[src/rtl/t05_pkg.sv]
// Shared constants, FSM state type and tag-to-address helper for the Huffman
// tree node builder.
package t05_pkg;

    localparam logic [8:0] NULL_TAG  = 9'h180;
    localparam logic [9:0] HIST_BASE = 10'd0;
    localparam logic [9:0] SUM_BASE  = 10'd256;
    localparam logic [9:0] NODE_BASE = 10'd512;
    localparam logic [7:0] MAX_NODES = 8'd128;

    typedef enum logic [2:0] {
        IDLE,
        LATCH,
        WR_NODE,
        WR_SUM,
        WIPE1,
        WIPE2,
        RESTART,
        DONE
    } state_t;

    // Leaves live in the histogram, internal nodes in the sum table.
    function automatic logic [9:0] tagAddr(input logic [8:0] tag);
        if (tag[8]) begin
            tagAddr = SUM_BASE + {3'b000, tag[6:0]};
        end else begin
            tagAddr = HIST_BASE + {2'b00, tag[7:0]};
        end
    endfunction

endpackage

[src/rtl/t05_tree_node_builder.sv]
// Builds one Huffman tree node per least-value pass: records the node and its
// weight in SRAM, zeroes the two consumed entries, then asks for a new pass.
module t05_tree_node_builder
    import t05_pkg::*;
(
    input  logic        clk,
    input  logic        rst,
    input  logic        flv_fin,
    input  logic [8:0]  least1,
    input  logic [8:0]  least2,
    input  logic [63:0] sum,
    output logic        mem_wr,
    output logic [9:0]  mem_addr,
    output logic [63:0] mem_wdata,
    input  logic        mem_busy,
    output logic        flv_restart,
    output logic        HTREE_complete,
    output logic [8:0]  root,
    output logic [7:0]  node_count,
    output logic        err
);

    state_t      state_q, state_d;
    logic [8:0]  least1_q, least1_d;
    logic [8:0]  least2_q, least2_d;
    logic [63:0] sum_q, sum_d;
    logic [7:0]  nodeCount_q, nodeCount_d;
    logic [8:0]  root_q, root_d;
    logic        err_q, err_d;
    logic        htreeComplete_q, htreeComplete_d;

    always_ff @(posedge clk or posedge rst) begin
        if (rst) begin
            state_q         <= IDLE;
            least1_q        <= '0;
            least2_q        <= '0;
            sum_q           <= '0;
            nodeCount_q     <= '0;
            root_q          <= NULL_TAG;
            err_q           <= 1'b0;
            htreeComplete_q <= 1'b0;
        end else begin
            state_q         <= state_d;
            least1_q        <= least1_d;
            least2_q        <= least2_d;
            sum_q           <= sum_d;
            nodeCount_q     <= nodeCount_d;
            root_q          <= root_d;
            err_q           <= err_d;
            htreeComplete_q <= htreeComplete_d;
        end
    end

    // Memory outputs come straight from state and latched tags, so they stay
    // put while the SRAM stalls and vanish at once when reset hits.
    always_comb begin
        state_d         = state_q;
        least1_d        = least1_q;
        least2_d        = least2_q;
        sum_d           = sum_q;
        nodeCount_d     = nodeCount_q;
        root_d          = root_q;
        err_d           = err_q;
        htreeComplete_d = 1'b0;
        mem_wr          = 1'b0;
        mem_addr        = '0;
        mem_wdata       = '0;
        flv_restart     = 1'b0;

        case (state_q)
            IDLE: begin
                if (flv_fin) begin
                    state_d  = LATCH;
                    least1_d = least1;
                    least2_d = least2;
                    sum_d    = sum;
                end
            end
            LATCH: begin
                if (least1_q == NULL_TAG) begin
                    state_d         = DONE;
                    err_d           = 1'b1;
                    root_d          = NULL_TAG;
                    htreeComplete_d = 1'b1;
                end else if (least2_q == NULL_TAG) begin
                    state_d         = DONE;
                    root_d          = least1_q;
                    htreeComplete_d = 1'b1;
                end else if (nodeCount_q == MAX_NODES) begin
                    state_d         = DONE;
                    err_d           = 1'b1;
                    root_d          = NULL_TAG;
                    htreeComplete_d = 1'b1;
                end else begin
                    state_d = WR_NODE;
                end
            end
            WR_NODE: begin
                mem_wr    = 1'b1;
                mem_addr  = NODE_BASE + {2'b00, nodeCount_q};
                mem_wdata = {46'b0, least1_q, least2_q};
                if (!mem_busy) state_d = WR_SUM;
            end
            WR_SUM: begin
                mem_wr    = 1'b1;
                mem_addr  = SUM_BASE + {2'b00, nodeCount_q};
                mem_wdata = sum_q;
                if (!mem_busy) state_d = WIPE1;
            end
            WIPE1: begin
                mem_wr   = 1'b1;
                mem_addr = tagAddr(least1_q);
                if (!mem_busy) state_d = WIPE2;
            end
            WIPE2: begin
                mem_wr   = 1'b1;
                mem_addr = tagAddr(least2_q);
                if (!mem_busy) begin
                    state_d = RESTART;
                    if (nodeCount_q < MAX_NODES) nodeCount_d = nodeCount_q + 8'd1;
                end
            end
            RESTART: begin
                flv_restart = 1'b1;
                state_d     = IDLE;
            end
            DONE: begin
                state_d = DONE;
            end
            default: begin
                state_d = IDLE;
            end
        endcase
    end

    assign HTREE_complete = htreeComplete_q;
    assign root           = root_q;
    assign node_count     = nodeCount_q;
    assign err            = err_q;

endmodule

[config.mk]
export PLATFORM = ihp-sg13g2
export DESIGN_NAME = t05_tree_node_builder
export DESIGN_NICKNAME = d
export VERILOG_FILES = /design/src/rtl/t05_pkg.sv /design/src/rtl/t05_tree_node_builder.sv
export SDC_FILE = /design/constraint.sdc
export NUM_CORES = 1
export LEC_CHECK = 0
export BUFFER_PORTS_ARGS = -buffer_cell sg13g2_buf_2
export CAP_MARGIN = 15
export CORE_MARGIN = 22
export CORE_UTILIZATION = 40
export CTS_CLUSTER_SIZE = 4
export DETAILED_ROUTE_END_ITERATION = 7
export GPL_TIMING_DRIVEN = 0
export PLACE_DENSITY = 0.66
export REMOVE_ABC_BUFFERS = 1
export SLEW_MARGIN = 0
export SYNTH_ARGS = -nofsm -noshare
export SYNTH_HDL_FRONTEND = slang
export SYNTH_SLANG_ARGS = --single-unit
[constraint.sdc]
create_clock -name clk -period 6.3 [get_ports clk]
set_input_delay 0.63 -clock clk [delete_from_list [all_inputs] [get_ports clk]]
set_output_delay 0.63 -clock clk [all_outputs]
set_load 0.1 [all_outputs]
======== Word-level counts from Yosys, hierarchy flattened ========
Cells that the tools add are included.
storage, ports and cells
  register bits ........................... 104
  bits of input ports ..................... 86
  output and inout bits ................... 95
  logic and storage cells ................. 65
operators by class
  $add $sub $neg .......................... 5
  $lt $le $gt $ge ......................... 1
  equality and inequality tests ........... 16
  mux-type cells .......................... 25
  bitwise logic cells ..................... 1
  reduce and logical (&&, ||, !) cells .... 9
operators by type and width
  operator                                        count
  one-hot mux 64 bit (2 select lines)             1
  one-hot mux 10 bit (4 select lines)             1
  two-way mux 9 bit                               3
  two-way mux 3 bit                               8
  one-hot mux 3 bit (8 select lines)              1
  adder 9 x 7 -> 10 bit (first input constant)    2
  two-way mux 10 bit                              2
  == test 9 bit (second input constant)           2
  == test 3 bit (second input constant)           4
  != test 2 bit (second input constant)           6
  adder 10 x 8 -> 10 bit (first input constant)   1
  adder 9 x 8 -> 10 bit (first input constant)    1
  two-way mux 1 bit                               9
  adder 8 x 1 -> 8 bit (second input constant)    1
  == test 8 bit (second input constant)           1
  < comparator 8 bit (second input constant)      1
  == test 3 x 2 -> 1 bit (second input constant)  2
  AND reduction 3 bit                             2
  AND reduction 5 bit                             1
  AND reduction 2 bit                             2
  OR reduction 4 bit                              1
  == test 3 x 1 -> 1 bit (second input constant)  1
  logical NOT 3 bit                               1
  nonzero test 3 bit                              1
  2 further kinds                                 2

======== Logic depth before layout (Yosys ltp) ========
Gate-level depths: netlist of the first run.
  word-level depth ........................ 5
  depth in mapped cells ................... 6
  depth with buffers taken out ............ 4

======== Worst setup path before layout of the first run ========
OpenSTA, ideal clock, no wires.
  kind .................................... register to output
  from .................................... register state_q[2]
  to ...................................... output port mem_addr[7]
  data arrival time ....................... 1.391 ns
  data required time ...................... 5.670 ns
  setup slack ............................. 4.279 ns
  stages on the path, launching flop included .. 6
  buffers on the path ..................... 2
  path through ............................ dfrbpq_1 buf_8 buf_1 nor2b_1 nand3b_1 o21ai_1
between the ends
  word-level cells in the longest chain between the ends .. 2
  elaborated cells on any way between the ends .. 5
  those cells by class .................... eq/ne (4); mux (1)
ends and longest elaborated chain
  what                                                     line                         text
  from (decl)                                              t05_tree_node_builder.sv:23  state_t state_q, state_d;
  from (signal assigned)                                   t05_tree_node_builder.sv:43  state_q <= state_d;
  == test 3 bit or == test 3 x 2 -> 1 bit (tied branches)  t05_tree_node_builder.sv:70  case (state_q)
  one-hot mux 10 bit (4 select lines) (*)                  t05_tree_node_builder.sv:70
  to (decl)                                                t05_tree_node_builder.sv:13  output logic [9:0] mem_addr,
Mark *: on every way between the ends. The rest lies on a longest branch, timed or not.

======== Final worst setup path of the first run ========
  from .................................... register state_q[1]
  to ...................................... output port mem_wdata[55]
between the ends
  word-level cells in the longest chain between the ends .. 2
  elaborated cells on any way between the ends .. 3
  those cells by class .................... eq/ne (2); mux (1)
ends and longest elaborated chain
  what                                     line                         text
  == test 3 x 2 -> 1 bit                   t05_tree_node_builder.sv:70
  one-hot mux 64 bit (2 select lines) (*)  t05_tree_node_builder.sv:70
  to (decl)                                t05_tree_node_builder.sv:14  output logic [63:0] mem_wdata,
Marked as above.

==> impl_metrics.yaml, run 1 <==
run_status:
  status: "finished, violations left"
  violations: "fanout limit"
clocking:
  cts.path.max_buffers: 2
  tritoncts.num_buffers: 17
  clkSlewWorstSetupHoldPaths_ps: 30
  root_buffer: "buf_8"
  worstSkewPairLatency_ps: 300
  post-cts-setup-buffer-count: 0
  cts-hold-fix-buffers: 0
  htree_levels: 4
  cts_tree: "done"
  postCtsResizedCells: 0
  cts.sinks: 104
die:
  die_w_um: 193.6
  dieArea_um2: 37470
  placement_rows: 39
  floorplan.initialDensity_pct: 40.66
  chipHeight_um: 193.6
  floorplan.io_pins: 181
  core_area_um2: 22010
  tapcell.inserted: 0
pwr:
  swShare_pct: 38.89
  internal_power_w: 0.002085
  p_sw_w: 0.001327
  gate_power_share_pct: 41.2
  largest_voltage_drop_on_the_vdd_net_mv: 4.394
  clock_power_share_pct: 17.0
  cellLeakagePower_nw: 738.1
  power.density_nw_per_um2: 296.2
  sequentialPowerShare_pct: 41.8
layout:
  final_common_cell: "buf_2"
  mostFrequentLayoutCells: "180 x buf_2, 104 x dfrbpq_1, 82 x mux2_1"
  layoutNonFillerInstCount: 679
  final_layout_size_suffix_gt1_share_pct: 29.16
  layout-area-overhead-vs-synth_pct: 28.75
  utilization_pct: 52.35
  n_antenna_cell: 0
  final_net_count: 759
synth:
  synth-seq-area-share_pct: 56.93
  synth.ff_latch_count: 104
  ys.warnings.count: 1
  syn_area_um2: 8949
  synth_area_per_cell_um2: 20.11
  synth.lib_cells_used.distinct: 27
  number_of_standard_cells_after_synthesis: 445
sta:
  total_negative_slack_ps: 0
  finalWorstPathRequiredPeriod_ps: 2979
  fin_hold_ws_ps: 281.9
  post-route-period-util_pct: 47.29
  final_hold_viol_count: 0
  max-slew-margin-rel_pct: 86.98
  report.final.setup_viol: 0
  tightest_slew_ps: 326.4
  finalMaxSlewViolations: 0
  finalClockSkew_ps: 9.307
  max_fanout_violation_count: 1
  fmax_mhz: 335.7
  grt_setup_unrepaired: "false"
  finalWorstSetupSlack_ps: 3321
drt:
  dr_total_vias: 4006
  final_antenna_net_count: 0
  drt-wirelength-per-cell_um: 33.15
  detail_route.wirelength_um: 22510
  detail_route.iter0.violations: 221
  drc: 0
  drt-vias-per-instance: 5.900
  detailedRoute.firstPassIterationCount: 4
grt:
  groute.layer.metal2.usage_pct: 19.16
  globalRoute.busiestLayer: "Metal2"
  grt_use_metal4_pct: 0.1335
  grt.overflow.total: 0
  first_pass_grt_wire_length_um: 33060
  vias_in_the_first_global_route: 4364
  metal3_usage_pct: 13.91
  gr-usage-all-layers_pct: 8.159
  antenna_violations_before_repair: 0
  pin_count_of_the_biggest_net_entering_global_routing: 17
setup_path:
  critPathCaptureType: "primary output"
  crit_path_max_fanout: 8
  critical-path-slowest-cell: "buf_2"
  crit_path_cell_trace: "buf_1 -> nand2b_1 -> buf_1 -> buf_1 -> buf_1 -> nor2_1 -> buf_1 -> buf_1 -> buf_1 -> and2_1 -> buf_2"
  path_common_cell: "buf_1"
  timing.critical_path.required_ps: 5670
  critPathMaxStageDelay_ps: 220
  worst_ep_arrival_time_ps: 2350
  timing.setup.critical_path_class: "reg -> out"
  critPathLaunchType: "flop"
hold_path:
  hp-class: "reg -> reg"
job:
  cap_viol_max_count: 0
place:
  placement.io_buffers: 180
  gp_congestion: 0.6048
  dpl_worst_slack_ps: 3608
  place.detailed.instances: 654
  place.detailed.hpwl_um: 18480
==> final timing paths <==
| kind | start | to | cells past startpoint | slack, ps |
|---|---|---|---|---|
| worst max-delay path | state_q[1] | mem_wdata[55] | 11 | 3320 |
| worst min register to register | err | err | 1 | 280 |
| min in group asynchronous | rst | root[7] | 3 | 730 |
| max in group asynchronous | rst | sum_q[43] | 6 | 4640 |
| worst min-delay path | err | err | 1 | 280 |
| worst max register to register | state_q[0] | sum_q[33] | 10 | 4090 |
==> power groups by stage <==
stage | Sequential (W) | Combinational, W | Clock (W)
2_1_floorplan | 0.00148 | 0.00105 | 0
3_3_place_gp | 0.00147 | 0.00140 | 0
3_5_place_dp | 0.00143 | 0.00141 | 0
4_1_cts | 0.00143 | 0.00141 | 0.000592
5_1_grt | 0.00145 | 0.00148 | 0.000613
6_report | 0.00143 | 0.00140 | 0.000581
==> metrics by stage <==
step / power, W / cell area, um2
after floorplan: 0.002530 / 8653
after global placement: 0.002866 / 10290
after detailed placement: 0.002845 / 10730
after CTS: 0.003436 / 11520
after global routing: 0.003550 / 11520
final: 0.003412 / 11520
==> sequential cells by signal, indices dropped and copies added (netlist names) <==
signal          count
node_count          8
root                9
state_q             3
sum_q              64
least1_q            9
least2_q            9
HTREE_complete      1
err                 1
==> cell type report <==
cell class	count	area, um2
clock buffer	17	749.3
clock inverter	8	43.55
fill	1226	10490
inverter	7	38.10
multi-input combinational	302	3520
sequential	104	5095
timing repair buffer	241	2076
==> cells by family (layout without fill, tap and decap cells) <==
kind of cell    count (synthesis)  in the layout  synth area share (%)
mux                            82             82                 16.63
flops                         104            104                 56.93
compound gates                 66             66                 6.934
xor+xnor                        7              7                 1.135
buf+inv                        39            273                 3.731
simple gates                  147            147                 14.64
==> synthesized netlist by cell type <==
cell	n	share of area [%]
a21o_1	3	0.43
nor2_1	15	1.2
xor2_1	3	0.49
nor4_2	1	0.24
xnor2_1	4	0.65
and4_1	1	0.16
nand3b_1	6	0.85
a21oi_1	32	3.2
nand2_1	34	2.8
nand4_1	2	0.24
a221oi_1	2	0.32
mux2_1	82	17
or2_1	4	0.41
nand3_1	8	0.81
buf_2	17	1.7
buf_1	13	1.1
or4_1	2	0.32
nor2b_1	10	1.0
nand2b_1	6	0.61
and2_1	47	4.8
o21ai_1	29	2.9
nor3_1	6	0.61
and3_1	1	0.14
inv_1	7	0.43
nor4_1	4	0.49
dfrbpq_1	104	57
buf_8	2	0.53
==> layer usage <==
layer | routed length, um | share of wire [%] | vias to the layer above
Metal4 | 414 | 1.8 | 2
Metal5 | 1 | 0.0044 | -
Metal3 | 10930 | 49 | 69
Metal2 | 11170 | 50 | 1864
Metal1 | - | - | 2071
==> worst max-delay path: cells and delay by family, from the launching register on <==
family,cells,cell delay [ps]
flops,1,190
simple gates,3,370
buf+inv,8,1500
Note: power is estimated with default switching activity, not from simulation.
==> inputs of run 2 (changes only) <==
--- a/config.mk
+++ b/config.mk
@@ -5,6 +5,7 @@
 export SDC_FILE = /design/constraint.sdc
 export NUM_CORES = 1
 export LEC_CHECK = 0
+export ABC_AREA = 1
 export BUFFER_PORTS_ARGS = -buffer_cell sg13g2_buf_2
 export CAP_MARGIN = 15
 export CORE_MARGIN = 22
==> constraint.sdc (replaced) <==
create_clock -name clk -period 2.95 [get_ports clk]
set_input_delay 0.295 -clock clk [delete_from_list [all_inputs] [get_ports clk]]
set_output_delay 0.295 -clock clk [all_outputs]
set_load 0.1 [all_outputs]
==> run 2 against run 1 <==
The run still ends with fanout limit unresolved; synthesized cell count is 11% higher; wire length is 5.5% lower; cell count rose by 8.0%; global-route usage fell by 0.39 points; critical path depth unchanged; clock skew down 1.8 ps; clock power up 110%; critical path type unchanged; largest power group unchanged; highest routed layer is now Metal4.
==> impl_metrics.yaml, run 2 <==
run_status:
  status: "finished, violations left"
  violations: "fanout limit"
synth:
  ys.warnings.count: 1
  synth-seq-area-share_pct: 57.83
  synth_top_cells_by_count: "104 x dfrbpq_1, 80 x nand2_1, 58 x mux2_1"
  synth.lib_cells_used.distinct: 21
  dominantRegCellSynth: "dfrbpq_1"
  post_synth_main_area_contributors: "dfrbpq_1 58%, mux2_1 12%, nand2_1 6.6%, nor2b_1 4.8%, nor2_1 4.0%"
  number_of_standard_cells_after_synthesis: 495
  synth_area_per_cell_um2: 17.80
  yosysMostFrequentCell: "dfrbpq_1"
  synth.ff_latch_count: 104
  synthDominantCellAreaShare_pct: 57.83
  syn_area_um2: 8811
  netlist.top_cell.by_area: "dfrbpq_1"
sta:
  finalClockSkew_ps: 7.470
  finalWorstPathRequiredPeriod_ps: 2335
  fmax_mhz: 428.3
  final_hold_viol_count: 0
  fin_hold_ws_ps: 176.0
  tightest_slew_ps: 249.7
  finalMaxSlewViolations: 0
  grt_setup_unrepaired: "false"
  report.final.setup_viol: 0
  max_fanout_violation_count: 1
  max-slew-margin-rel_pct: 90.04
  post-route-period-util_pct: 79.14
  finalWorstSetupSlack_ps: 615.3
die:
  dieArea_um2: 37020
  die_w_um: 192.4
  chipHeight_um: 192.4
  core_area_um2: 21870
  tapcell.inserted: 0
  placement_rows: 39
  floorplan.io_pins: 181
  floorplan.initialDensity_pct: 40.30
setup_path:
  timing.setup.critical_path_class: "reg -> out"
  critPathLaunchType: "flop"
  r2r.worst_path.cells: 9
  worst-r2r-setup-slack_ps: 1280
  worst_ep_arrival_time_ps: 2040
  r2r-end: "sum_q[14]"
  timing.critical_path.required_ps: 2650
  critPathCaptureType: "primary output"
  crit_end: "mem_wdata[58]"
  crit_path_max_fanout: 8
  setup.worst_path.start: "state_q[1]"
  launch_instance_of_the_worst_register_to_register_path: "state_q[0]"
layout:
  number_of_flip_flops_under_the_largest_register_name: 64
  layout-area-overhead-vs-synth_pct: 29.94
  n_antenna_cell: 0
  final_net_count: 813
  max_flop_register: "sum_q"
  final_common_cell: "buf_2"
  final_layout_size_suffix_gt1_share_pct: 27.56
  utilization_pct: 52.36
  fin_area_um2: 11450
  mostFrequentLayoutCells: "180 x buf_2, 104 x dfrbpq_1, 80 x nand2_1"
clocking:
  postCtsResizedCells: 0
  tritoncts.num_buffers: 17
  post-cts-setup-buffer-count: 0
  htree_levels: 4
  worstSkewPairLatency_ps: 300
  cts.sinks: 104
  cts.path.max_buffers: 2
  cts_tree: "done"
  cts-hold-fix-buffers: 0
  root_buffer: "buf_8"
  clkSlewWorstSetupHoldPaths_ps: 30
place:
  placement.io_buffers: 180
  place.detailed.hpwl_um: 17730
  gp_congestion: 0.6109
  dpl_worst_slack_ps: 904.1
  post_dp_cell_area_um2: 10660
pwr:
  cellLeakagePower_nw: 723.1
  power.density_nw_per_um2: 586.8
  report.power.total_w: 0.006718
  largest_voltage_drop_on_the_vdd_net_mv: 6.372
drt:
  drc: 0
  detail_route.iter0.violations: 153
  drt-wirelength-per-cell_um: 29.02
  detail_route.wirelength.metal2_um: 10460
  final_antenna_net_count: 0
  metal4_length_um: 232
  detailedRoute.firstPassIterationCount: 4
  drt-vias-per-instance: 5.518
  dr_total_vias: 4045
  detail_route.wirelength_um: 21270
  routed-wl-metal3_um: 10580
grt:
  pin_count_of_the_biggest_net_entering_global_routing: 17
  vias_in_the_first_global_route: 4408
  antenna_violations_before_repair: 0
  first_pass_grt_wire_length_um: 31800
  gr-usage-all-layers_pct: 7.767
  grt.overflow.total: 0
job:
  cap_viol_max_count: 0
hold_path:
  hp-class: "in -> reg"
[run 2: cell type report]
class / count / area (um2)
clock inverters: 8 / 43.55
multi-input cells: 326 / 3290
repair buffers: 236 / 2039
flip-flops and latches: 104 / 5095
inverters: 42 / 232.2
clock buffers: 17 / 749.3
fillers: 1274 / 10420
[run 2: how the worst min path moves through the flow]
stage	start	end	slack [ps]	cells after the start
after floorplan	sum_q[58]	sum_q[58]	270	2
after global placement	err	err	280	1
after detailed placement	err	err	280	1
after CTS	least1[1]	least1_q[1]	150	3
after global routing	least2[5]	least2_q[5]	150	3
final	least2[5]	least2_q[5]	180	3
[run 2: routing by layer]
metal   track usage, %  vias to the layer above  share of wire, %
Metal5               0                        -                 0
Metal4               0                        0               1.1
Metal3           13.76                       35                50
Metal2           17.71                     1861                49
Metal1               -                     2149                 -
[run 2: kinds of logic after synthesis]
| group | synth area share, % |
|---|---|
| AO/OA/AOI/OAI | 5.148 |
| buffers and inverters | 4.839 |
| multiplexers | 11.94 |
| AND/OR/NAND/NOR | 19.42 |
| XOR/XNOR | 0.8237 |
| flip-flops | 57.83 |
[run 2: worst max-delay path, stage by stage, from the launching register on]
cell and delay, ps:
dfrbpq_1 230, nand2_1 120, nor2_1 70, buf_1 200, buf_1 220, inv_1 60, buf_1 120, buf_1 150
buf_1 120, buf_1 150, nor2_1 80, buf_2 230
[run 2: stage by stage]
step / cells / TNS (ps)
global route: 733 / 0
floorplan: 472 / 0
finish: 733 / 0
global placement: 652 / -48690
detailed placement: 708 / 0
CTS: 733 / 0
[run 2: power breakdown]
part           switching, W  internal, W
sequential         0.000220      0.00266
clock              0.000411     0.000819
combinational       0.00186     0.000748
==> inputs of run 3 (changes only) <==
--- a/config.mk
+++ b/config.mk
@@ -5,7 +5,7 @@
 export SDC_FILE = /design/constraint.sdc
 export NUM_CORES = 1
 export LEC_CHECK = 0
-export ABC_AREA = 1
+export ABC_AREA = 0
 export BUFFER_PORTS_ARGS = -buffer_cell sg13g2_buf_2
 export CAP_MARGIN = 15
 export CORE_MARGIN = 22
==> constraint.sdc (replaced) <==
create_clock -name clk -period 2.4 [get_ports clk]
set_input_delay 0.24 -clock clk [delete_from_list [all_inputs] [get_ports clk]]
set_output_delay 0.24 -clock clk [all_outputs]
set_load 0.1 [all_outputs]
==> run 3 against run 2 <==
The flow still finishes with violations (fanout limit); clock power is 24% higher; total power grew 34%; critical path depth unchanged; die area up 1.2%; via count down 0.74%.
==> impl_metrics.yaml, run 3 (synthesis gave the netlist of run 1 again) <==
sta:
  post-route-period-util_pct: 92.21
  finalWorstSetupSlack_ps: 187.1
  max_fanout_violation_count: 1
  finalWorstPathRequiredPeriod_ps: 2213
  finalClockSkew_ps: 9.501
  tightest_slew_ps: 332.9
  report.final.setup_viol: 0
  fmax_mhz: 451.9
  final_hold_viol_count: 0
  finalMaxSlewViolations: 0
  max-slew-margin-rel_pct: 86.72
  grt_setup_unrepaired: "false"
  fin_hold_ws_ps: 133.0
grt:
  pin_count_of_the_biggest_net_entering_global_routing: 17
  first_pass_grt_wire_length_um: 33180
  gr-usage-all-layers_pct: 8.193
  vias_in_the_first_global_route: 4367
  grt.overflow.total: 0
  antenna_violations_before_repair: 0
setup_path:
  timing.setup.critical_path_class: "reg -> out"
  critPathLaunchType: "flop"
  timing.critical_path.required_ps: 2160
  crit_path_max_fanout: 8
  crit_path_cell_trace: "buf_1 -> nand2b_1 -> buf_4 -> buf_2 -> buf_2 -> nor2_1 -> buf_4 -> buf_1 -> buf_2 -> and2_1 -> buf_4"
  wp_buf_inv: 8
  cp_top_family: "buffers and inverters"
  critPathMaxStageDelay_ps: 190
  critical-path-slowest-cell: "dfrbpq_1"
  critPathCaptureType: "primary output"
  worst_ep_arrival_time_ps: 1970
layout:
  final_common_cell: "buf_2"
  n_antenna_cell: 0
  mostFrequentLayoutCells: "169 x buf_2, 104 x dfrbpq_1, 82 x mux2_1"
  layout-area-overhead-vs-synth_pct: 30.07
  utilization_pct: 52.89
  number_of_flip_flops_under_the_largest_register_name: 64
  layoutNonFillerInstCount: 680
  final_net_count: 760
  final_layout_size_suffix_gt1_share_pct: 30.15
  max_flop_register: "sum_q"
  filler_cell_count: 1219
die:
  die_w_um: 193.6
  dieArea_um2: 37470
  floorplan.io_pins: 181
  core_area_um2: 22010
  placement_rows: 39
  chipHeight_um: 193.6
  floorplan.initialDensity_pct: 40.66
  tapcell.inserted: 0
hold_path:
  hp-class: "in -> reg"
drt:
  drc: 0
  detail_route.wirelength_um: 22730
  final_antenna_net_count: 0
  detailedRoute.firstPassIterationCount: 4
  drt-wirelength-per-cell_um: 33.43
  dr_total_vias: 4015
  drt-vias-per-instance: 5.904
  detail_route.iter0.violations: 202
clocking:
  cts.path.max_buffers: 2
  htree_levels: 4
  worstSkewPairLatency_ps: 300
  cts-hold-fix-buffers: 0
  tritoncts.num_buffers: 17
  root_buffer: "buf_8"
  cts.sinks: 104
  cts_tree: "done"
  clkSlewWorstSetupHoldPaths_ps: 30
run_status:
  status: "finished, violations left"
  violations: "fanout limit"
job:
  cap_viol_max_count: 0
place:
  placement.io_buffers: 180
  dpl_worst_slack_ps: 97.68
  place.detailed.instances: 654
  gp_congestion: 0.6048
  place.detailed.hpwl_um: 18480
pwr:
  report.power.total_w: 0.009026
  cellLeakagePower_nw: 734.0
  largest_voltage_drop_on_the_vdd_net_mv: 11.77
  power.density_nw_per_um2: 775.4
==> run 3: metal layers <==
| metal | vias up | wire length, um | track usage, % | part of all wire (%) |
|---|---|---|---|---|
| Metal5 | - | 0 | 0 | 0 |
| Metal4 | 0 | 419 | 0.1335 | 1.8 |
| Metal3 | 63 | 10960 | 13.92 | 48 |
| Metal2 | 1880 | 11360 | 19.31 | 50 |
| Metal1 | 2072 | - | - | - |
==> run 3: cell type report <==
cell class              count  area [um2]  share of cell area, %
clock inverters             8       43.55                 0.3741
repair buffers            242        2194                  18.85
clock buffers              17       749.3                  6.438
flip-flops and latches    104        5095                  43.77
multi-input cells         302        3520                  30.24
inverters                   7       38.10                 0.3274
==> run 3: final timing paths <==
check | startpoint | to | slack [ps] | depth (start not counted)
min in group asynchronous | rst | root[7] | 350 | 3
worst min register to register | err | err | 280 | 1
worst min-delay path | least1[8] | least1_q[8] | 130 | 2
worst max-delay path | state_q[1] | mem_wdata[61] | 190 | 11
worst max register to register | state_q[0] | sum_q[27] | 280 | 10
max in group asynchronous | rst | sum_q[43] | 1140 | 6
==> run 3: repair_timing <==
| action | CTS | global route |
|---|---|---|
| setup buffers | 0 | 1 |
| gates resized for setup | 21 | 4 |
| endpoints found under the setup margin | 45 | 48 |
==> run 3: report_power, final <==
part	internal, W	switching [W]	total (W)
logic	0.00112	0.00264	0.00376
registers	0.00341	0.000340	0.00375
clock network	0.00101	0.000515	0.00152
==> run 3: metrics by stage <==
step	TNS [ps]	area [um2]
finish	0	11640
global route	0	11640
CTS	0	11620
detailed placement	0	10730
global placement	-303790	10290
floorplan	-105130	8653
